### src/rtl/wakeup_bcast_arbiter.sv
`default_nettype none
// ============================================================================
// Module   : wakeup_bcast_arbiter
// Brief    : Round-robin first-fit grant of FU PRN groups onto registered
//            ready-broadcast lanes. Optional WAKEUP_ARB_STATS_EN adds
//            saturating stall_cycles / grant_count counters.
// Revision : 1.0 - initial release
// ============================================================================
module wakeup_bcast_arbiter #(
    parameter int PRN_BITS     = 6,
    parameter int FU_COUNT     = 4,
    parameter int MAX_OPERANDS = 3,
    parameter int BCAST_SLOTS  = 4
) (
    input  logic                        clk,
    input  logic                        rst,
    input  logic                        req_prn_valid [FU_COUNT][MAX_OPERANDS],
    input  logic [PRN_BITS-1:0]         req_prn       [FU_COUNT][MAX_OPERANDS],
    output logic                        req_ready     [FU_COUNT],
    output logic                        bcast_valid   [BCAST_SLOTS],
    output logic [PRN_BITS-1:0]         bcast_prn     [BCAST_SLOTS],
    output logic [$clog2(FU_COUNT)-1:0] rr_ptr
`ifdef WAKEUP_ARB_STATS_EN
    ,
    output logic [31:0]                 stall_cycles,
    output logic [31:0]                 grant_count
`endif
);

    localparam int c_PTR_W  = $clog2(FU_COUNT);
    localparam int c_SLOT_W = (BCAST_SLOTS > 1) ? $clog2(BCAST_SLOTS) : 1;
    localparam int c_SUM_W  = $clog2(BCAST_SLOTS + 1);
    localparam logic [c_PTR_W-1:0] c_LAST_FU = c_PTR_W'(FU_COUNT - 1);

    generate
        if (BCAST_SLOTS < MAX_OPERANDS) begin : g_bad_slots
            $error("wakeup_bcast_arbiter: BCAST_SLOTS must be >= MAX_OPERANDS");
        end
        if (FU_COUNT < 2) begin : g_bad_fu_count
            $error("wakeup_bcast_arbiter: FU_COUNT must be >= 2");
        end
    endgenerate

    logic [FU_COUNT-1:0]    w_req;
    logic [FU_COUNT-1:0]    w_grant;
    int                     w_cnt        [FU_COUNT];
    logic [BCAST_SLOTS-1:0] w_lane_valid;
    logic [PRN_BITS-1:0]    w_lane_prn   [BCAST_SLOTS];
    logic [c_PTR_W-1:0]     w_ptr_next;
    logic [c_SUM_W-1:0]     w_grant_prns;

    logic [c_PTR_W-1:0]     r_rr_ptr;
    logic [BCAST_SLOTS-1:0] r_bcast_valid;
    logic [PRN_BITS-1:0]    r_bcast_prn  [BCAST_SLOTS];

    always_comb begin
        for (int f = 0; f < FU_COUNT; f++) begin
            w_cnt[f] = 0;
            for (int j = 0; j < MAX_OPERANDS; j++) begin
                if (req_prn_valid[f][j]) begin
                    w_cnt[f] = w_cnt[f] + 1;
                end
            end
            w_req[f] = (w_cnt[f] != 0);
        end
    end

    // First-fit scan from rr_ptr: a group that does not fit is skipped, so a
    // smaller group further along may still use the leftover lanes.
    always_comb begin
        logic [c_PTR_W-1:0] v_idx;
        int                 v_rem;
        int                 v_fill;
        v_idx        = r_rr_ptr;
        v_rem        = BCAST_SLOTS;
        v_fill       = 0;
        w_grant      = '0;
        w_lane_valid = '0;
        w_ptr_next   = r_rr_ptr;
        for (int l = 0; l < BCAST_SLOTS; l++) begin
            w_lane_prn[l] = '0;
        end
        if (!rst) begin
            for (int k = 0; k < FU_COUNT; k++) begin
                if (w_req[v_idx] && (w_cnt[v_idx] <= v_rem)) begin
                    w_grant[v_idx] = 1'b1;
                    v_rem          = v_rem - w_cnt[v_idx];
                    w_ptr_next     = (v_idx == c_LAST_FU) ? '0 : v_idx + 1'b1;
                    for (int j = 0; j < MAX_OPERANDS; j++) begin
                        if (req_prn_valid[v_idx][j] && (v_fill < BCAST_SLOTS)) begin
                            w_lane_valid[c_SLOT_W'(v_fill)] = 1'b1;
                            w_lane_prn[c_SLOT_W'(v_fill)]   = req_prn[v_idx][j];
                            v_fill                          = v_fill + 1;
                        end
                    end
                end
                v_idx = (v_idx == c_LAST_FU) ? '0 : v_idx + 1'b1;
            end
        end
        w_grant_prns = c_SUM_W'(BCAST_SLOTS - v_rem);
    end

    always_ff @(posedge clk) begin
        if (rst) begin
            r_rr_ptr      <= '0;
            r_bcast_valid <= '0;
            for (int l = 0; l < BCAST_SLOTS; l++) begin
                r_bcast_prn[l] <= '0;
            end
        end else begin
            r_rr_ptr      <= w_ptr_next;
            r_bcast_valid <= w_lane_valid;
            r_bcast_prn   <= w_lane_prn;
        end
    end

    generate
        for (genvar f = 0; f < FU_COUNT; f++) begin : g_ready
            assign req_ready[f] = w_grant[f];
        end
        for (genvar l = 0; l < BCAST_SLOTS; l++) begin : g_lane
            assign bcast_valid[l] = r_bcast_valid[l];
            assign bcast_prn[l]   = r_bcast_prn[l];
        end
    endgenerate

    assign rr_ptr = r_rr_ptr;

`ifdef WAKEUP_ARB_STATS_EN
    logic        w_stall;
    logic [32:0] w_gc_sum;
    logic [31:0] r_stall_cycles;
    logic [31:0] r_grant_count;

    assign w_stall  = |(w_req & ~w_grant);
    assign w_gc_sum = {1'b0, r_grant_count} + 33'(w_grant_prns);

    always_ff @(posedge clk) begin
        if (rst) begin
            r_stall_cycles <= '0;
            r_grant_count  <= '0;
        end else begin
            if (w_stall && (r_stall_cycles != '1)) begin
                r_stall_cycles <= r_stall_cycles + 32'd1;
            end
            r_grant_count <= w_gc_sum[32] ? '1 : w_gc_sum[31:0];
        end
    end

    assign stall_cycles = r_stall_cycles;
    assign grant_count  = r_grant_count;
`endif

endmodule
`default_nettype wire

### config.mk
export PLATFORM = ihp-sg13g2
export DESIGN_NAME = wakeup_bcast_arbiter
export DESIGN_NICKNAME = d
export VERILOG_FILES = /design/src/rtl/wakeup_bcast_arbiter.sv
export SDC_FILE = /design/constraint.sdc
export NUM_CORES = 1
export LEC_CHECK = 0
export ABC_AREA = 1
export BUFFER_PORTS_ARGS = -buffer_cell sg13g2_buf_2
export CAP_MARGIN = 30
export CORE_AREA = 24 24 159 162
export CTS_BUF_LIST = sg13g2_buf_2 sg13g2_buf_4 sg13g2_buf_8
export CTS_CLUSTER_DIAMETER = 120
export DETAILED_ROUTE_END_ITERATION = 12
export DIE_AREA = 0 0 183 186
export HOLD_SLACK_MARGIN = 0.05
export PLACE_DENSITY = 0.71
export SLEW_MARGIN = 10
export SYNTH_ARGS = -nofsm -noshare
export SYNTH_HDL_FRONTEND = slang
export SYNTH_SLANG_ARGS = --single-unit
### constraint.sdc
create_clock -name clk -period 5.61 [get_ports clk]
set_input_delay 1.122 -clock clk [delete_from_list [all_inputs] [get_ports clk]]
set_output_delay 1.122 -clock clk [all_outputs]
set_load 0.01 [all_outputs]
==> flow_metrics.py, run 1 <==
metrics = {
    "critical_path": {
        "crit_buf_inv": 5,
        "slowest_delay_ps": 220,
        "crit_family": "simple AND/OR/NAND/NOR gates",
        "worstSetupPathType": "input port to output pin",
        "cp.required_ps": 4490,
        "cp.arrival_ps": 3450,
        "crit_fanout": 8,
        "start_kind": "input port",
        "cp_slowest_cell": "a221oi_1",
        "cp_common_cell": "nand2_2",
        "crit_chain": "buf_2 -> nor2_2 -> inv_2 -> a21oi_1 -> nand2_1 -> nand3_1 -> nand2_1 -> buf_1 -> inv_1 -> a221oi_1 -> nor2b_2 -> nand2_2 -> nand2_2 -> nand2_2 -> nand3_1 -> nand2_2 -> nand2_2 -> nand2_1 -> o21ai_1 -> o21ai_1 -> nand3_1 -> nand3_1 -> a21oi_1 -> buf_2",
        "critPathCaptureType": "output pin",
    },
    "timing": {
        "setup-tns-final_ps": 0,
        "fin_crit_sh": 0.814,
        "fanout_violations": 0,
        "finalHoldViolCount": 0,
        "clock-skew-final_ps": 1.89,
        "relSlewSlack": 0.840,
        "rsz0062_at_grt": "no",
        "fmax_ghz": 0.219,
        "period_needed_ps": 4570,
        "tightest_slew_ps": 400,
        "slew_viol_final": 0,
        "setup_viol": 0,
    },
    "die": {
        "rows": 35,
        "ios": 120,
        "die_y_microns": 186,
        "start_util": 0.496,
        "dieArea_sq_um": 34000,
        "die_w_microns": 183,
        "n_tap_cell": 0,
        "core_sq_um": 17800,
    },
    "clock_tree": {
        "htreeDepth": 2,
        "cts_setup_buffers": 0,
        "post_cts_resized": 0,
        "cts_hold_buf": 0,
        "cts_tree": "done",
        "cts_sinks": 16,
        "clk_latency_ps": 180,
        "clockRootBuffer": "buf_4",
        "cts_buffer_depth": 2,
        "path_clk_slew_ps": 30,
        "numCtsBuffers": 5,
    },
    "logic_synthesis": {
        "muxShareOfSynthArea": 0.0205,
        "synth-main-ff-cell": "dfrbpq_1",
        "synth_top_area_cell": "nand2_1",
        "synth.area.top_cells": "nand2_1, o21ai_1, dfrbpq_1",
        "synth-xor-area-share": 0.00821,
        "synth-seq-cells": 16,
        "synth_comb_area_leader": "simple AND/OR/NAND/NOR gates",
        "synth_cell_types": 34,
        "postSynthCellCount": 972,
        "synth_seq_area_share": 0.0886,
        "synthSimpleGateAreaFrac": 0.485,
        "synth.yosys.warnings": 1,
        "synth_compound_area_frac": 0.253,
        "syn-cell-area_sq_um": 8850,
        "avgSynthCellArea_sq_um": 9.10,
        "synth_top_area_frac": 0.180,
    },
    "grt": {
        "overflow": 0,
        "antenna_found_initial": 0,
        "grt_use_total": 0.0913,
        "grt_pass1_wl_microns": 36800,
        "grt_pass1_vias": 6118,
        "grt_max_degree": 9,
    },
    "layout": {
        "drive_gt1_frac": 0.147,
        "areaGrowthSynthToFinish_pct": 11.8,
        "final_cell_mix": "nand2_1, o21ai_1, buf_2",
        "layout_commonest_cell": "nand2_1",
        "fin_nets": 1188,
        "fin_cells": 1100,
        "n_fill_cell": 1212,
        "antenna_cells": 0,
    },
    "placement": {
        "dp_hpwl_microns": 21000,
        "place.gp.congestion": 0.543,
        "dp_cells": 1095,
        "io_buffer_count": 105,
    },
    "route": {
        "via_per_inst": 5.77,
        "vias": 6347,
        "drtIter0Drc": 422,
        "drc_errors": 0,
        "drt-total-wl_microns": 23600,
        "dr.pass1.iters": 5,
        "detail-route-antenna-nets": 0,
        "routedWlPerCell_microns": 21.4,
    },
    "flow_run": {
        "max-cap-violations": 0,
    },
    "run_status": {
        "status": "finished, final reports clean",
    },
    "hold_path": {
        "hold_class": "flop to flop",
    },
}
## final cells by class
type / count / area (sq um) / share of cell area
clock buffers: 5 / 72.6 / 0.00734
multi-input cells: 773 / 6780 / 0.686
repair buffers: 167 / 1400 / 0.142
flip-flops and latches: 16 / 784 / 0.0793
tie cells: 30 / 218 / 0.0220
inverters: 109 / 628 / 0.0635
## worst paths after layout
check | cells after the start | slack [ps] | startpoint | to
min reg2reg | 3 | 550 | rr_ptr[0] | rr_ptr[0]
max | 24 | 1040 | req_prn_valid[2] | req_ready[2]
min | 3 | 550 | rr_ptr[0] | rr_ptr[0]
max reg2reg | 30 | 1790 | rr_ptr[0] | bcast_prn[23]
## worst reg2reg max path: cells and delay by family (launching register included)
family / cells / stage delay, ps
compound gates: 2 / 190
flops: 1 / 240
simple gates: 21 / 2170
buf+inv: 7 / 1080
## cells in the mapped netlist, types with 5 or more instances
library cell	number
buf_1	59
nand3_1	60
nor2_1	103
a221oi_1	13
nand2_2	22
buf_8	5
a21oi_1	63
nor2_2	8
dfrbpq_1	16
nor3_1	14
nor2b_2	7
a21o_1	5
mux2_1	10
and2_1	6
inv_1	96
inv_2	10
a22oi_1	5
buf_2	5
nand2_1	219
nor2b_1	19
o21ai_1	147
nand2b_1	38
nor4_1	10
nand4_1	11
## per-layer routing
metal   vias up  wire, microns  global-route usage
Metal5        -             17                   0
Metal4        6            727             0.00107
Metal3      154          11400               0.160
Metal2     2801          11400               0.209
Metal1     3386              -                   -
## stage by stage
stage               setup WS (ps)  hold WS (ps)  cell area, sq um   util
floorplan                    1500           752              9050      -
global placement             1200           547              9820  0.550
detailed placement           1100           541              9820  0.550
CTS                          1080           551              9890  0.554
global route                  675           590              9890  0.554
finish                       1040           555              9890  0.554
## cell families (layout without fill, tap and decap cells)
kind of cell	after synthesis	after routing
XOR/XNOR	5	5
multiplexers	10	10
AO/OA/AOI/OAI	235	235
buffers and inverters	181	281
AND/OR/NAND/NOR	523	523
other	2	30
flip-flops	16	16
## flip-flops by register name, indices dropped and copies added, names as in the netlist
register       flops
rr_ptr             2
r_bcast_valid      2
bcast_prn         12
Power of run 1 is left out: the tool's default activity adds up to more than one toggle a clock period on the data nets, which glitch-free logic cannot reach.
==> run 2: changes to the inputs <==
--- a/config.mk
+++ b/config.mk
@@ -14,7 +14,7 @@
 export DETAILED_ROUTE_END_ITERATION = 12
 export DIE_AREA = 0 0 183 186
 export HOLD_SLACK_MARGIN = 0.05
-export PLACE_DENSITY = 0.71
+export PLACE_DENSITY = 0.74
 export SLEW_MARGIN = 10
 export SYNTH_ARGS = -nofsm -noshare
 export SYNTH_HDL_FRONTEND = slang
==> constraint.sdc (replaced) <==
create_clock -name clk -period 4 [get_ports clk]
set_input_delay 0.8 -clock clk [delete_from_list [all_inputs] [get_ports clk]]
set_output_delay 0.8 -clock clk [all_outputs]
set_load 0.01 [all_outputs]
==> run 2 against run 1 <==
First-iteration DRC count increased by 15%. Critical path depth shrank 3. Core utilization grew 0.51 points. Worst hold slack worse by 38 ps. Global-route usage is 0.18 points lower. Worst setup slack worse by 790 ps. Routed wire length increased by 0.38%. Clock-buffer cell count stayed put. Die area stayed put. Non-clock buffer count is 11 higher. Sequential share of layout area shrank 0.072 points. Largest cell class unchanged. Highest routed layer unchanged.
==> flow_metrics.py, run 2 (synthesized netlist as in run 1, its figures left out) <==
metrics = {
    "timing": {
        "finalHoldViolCount": 0,
        "tightest_slew_ps": 389,
        "period_needed_ps": 3740,
        "setup_viol": 0,
        "clock-skew-final_ps": 1.55,
        "fanout_violations": 0,
        "slew_viol_final": 0,
        "fmax_ghz": 0.267,
        "fin_crit_sh": 0.936,
        "relSlewSlack": 0.845,
    },
    "layout": {
        "fin_nets": 1199,
        "final_area_sq_um": 9980,
        "antenna_cells": 0,
        "areaGrowthSynthToFinish_pct": 12.8,
        "final_cell_mix": "nand2_1, o21ai_1, buf_2",
        "drive_gt1_frac": 0.149,
        "utilization": 0.559,
        "layout_commonest_cell": "nand2_1",
        "largest_register_ffs": 12,
    },
    "critical_path": {
        "cp.required_ps": 3200,
        "critPathCaptureType": "output pin",
        "worstSetupPathType": "input port to output pin",
        "cp_slowest_cell": "nand3_1",
        "start_kind": "input port",
        "crit_fanout": 6,
        "cp_common_cell": "nand3_1",
        "crit_family": "simple AND/OR/NAND/NOR gates",
        "slowest_delay_ps": 190,
        "reg2reg_depth": 33,
        "cp.arrival_ps": 2940,
        "path_depth": 21,
        "r2r_slack_ps": 470,
        "crit_buf_inv": 5,
        "crit_chain": "buf_2 -> nor2_2 -> inv_2 -> nand3_1 -> nand3_1 -> nand3_1 -> nand2_2 -> a221oi_1 -> buf_2 -> buf_1 -> nor3_1 -> nor2_2 -> xor2_1 -> nand3_1 -> nand2_2 -> o21ai_1 -> o21ai_1 -> nand3_1 -> nand3_1 -> a21oi_1 -> buf_2",
    },
    "flow_run": {
        "max-cap-violations": 0,
    },
    "clock_tree": {
        "path_clk_slew_ps": 30,
        "cts_sinks": 16,
        "numCtsBuffers": 5,
        "cts_buffer_depth": 2,
        "clockRootBuffer": "buf_4",
        "clk_latency_ps": 180,
        "cts_tree": "done",
        "htreeDepth": 2,
    },
    "grt": {
        "grt_pass1_wl_microns": 36200,
        "grt_most_used_layer": "Metal2",
        "use_metal3": 0.155,
        "grt_pass1_vias": 6107,
        "use_metal2": 0.209,
        "antenna_found_initial": 0,
        "overflow": 0,
        "grt_use_total": 0.0895,
        "grt_max_degree": 9,
        "use_metal4": 0.000134,
    },
    "hold_path": {
        "hold_class": "flop to flop",
        "holdPathStages": 3,
    },
    "route": {
        "dr.pass1.iters": 5,
        "drc_errors": 0,
        "via_per_inst": 5.75,
        "drtIter0Drc": 486,
        "drt-total-wl_microns": 23700,
        "routedWlPerCell_microns": 21.3,
        "vias": 6383,
        "detail-route-antenna-nets": 0,
    },
    "die": {
        "core_sq_um": 17800,
        "start_util": 0.496,
        "die_y_microns": 186,
        "ios": 120,
        "dieArea_sq_um": 34000,
        "rows": 35,
        "die_w_microns": 183,
        "n_tap_cell": 0,
    },
    "placement": {
        "io_buffer_count": 105,
        "place_area_sq_um": 9830,
        "dp_hpwl_microns": 20900,
        "place.gp.congestion": 0.560,
    },
    "run_status": {
        "status": "finished, final reports clean",
    },
}
## run 2: area by class of cell
cell class	count	area [sq um]
multi-input cells	773	6790
inverters	109	628
repair buffers	178	1490
fillers	1183	7870
tie cells	30	218
clock buffers	5	72.6
flip-flops and latches	16	784
## run 2: metrics by stage
step,hold slack [ps],setup TNS [ps],setup slack [ps],std cells
after floorplan,752,0,539,1000
after global placement,511,0,287,1097
after detailed placement,514,0,170,1097
after CTS,520,0,164,1102
after global routing,567,-12.0,-12.0,1111
final,517,0,255,1111
## run 2: worst paths after layout
path,startpoint,end
worst max-delay path,req_prn_valid[2],req_ready[3]
worst min-delay path,rr_ptr[1],rr_ptr[1]
worst max register to register,rr_ptr[0],rr_ptr[1]
worst min register to register,rr_ptr[1],rr_ptr[1]
## run 2: metal layers
layer	routed length, microns	up-vias
Metal1	-	3409
Metal2	11400	2806
Metal3	11400	164
Metal4	869	4
Metal5	8	-
## run 2: worst reg2reg max path: cells and delay by family (launching register included)
family                 cells  stage delay [ps]
buffers and inverters      6              850
DFF                        1              280
AOI/OAI and AO/OA          2              130
and+or+nand+nor           25             2160
## run 2: what timing repair did
action	CTS	global route
setup buffers	0	9
setup endpoints to repair	0	4
resized for setup	0	3
hold buffers	0	0
hold endpoints to repair	0	0
Power of run 2 is left out for the same reason.
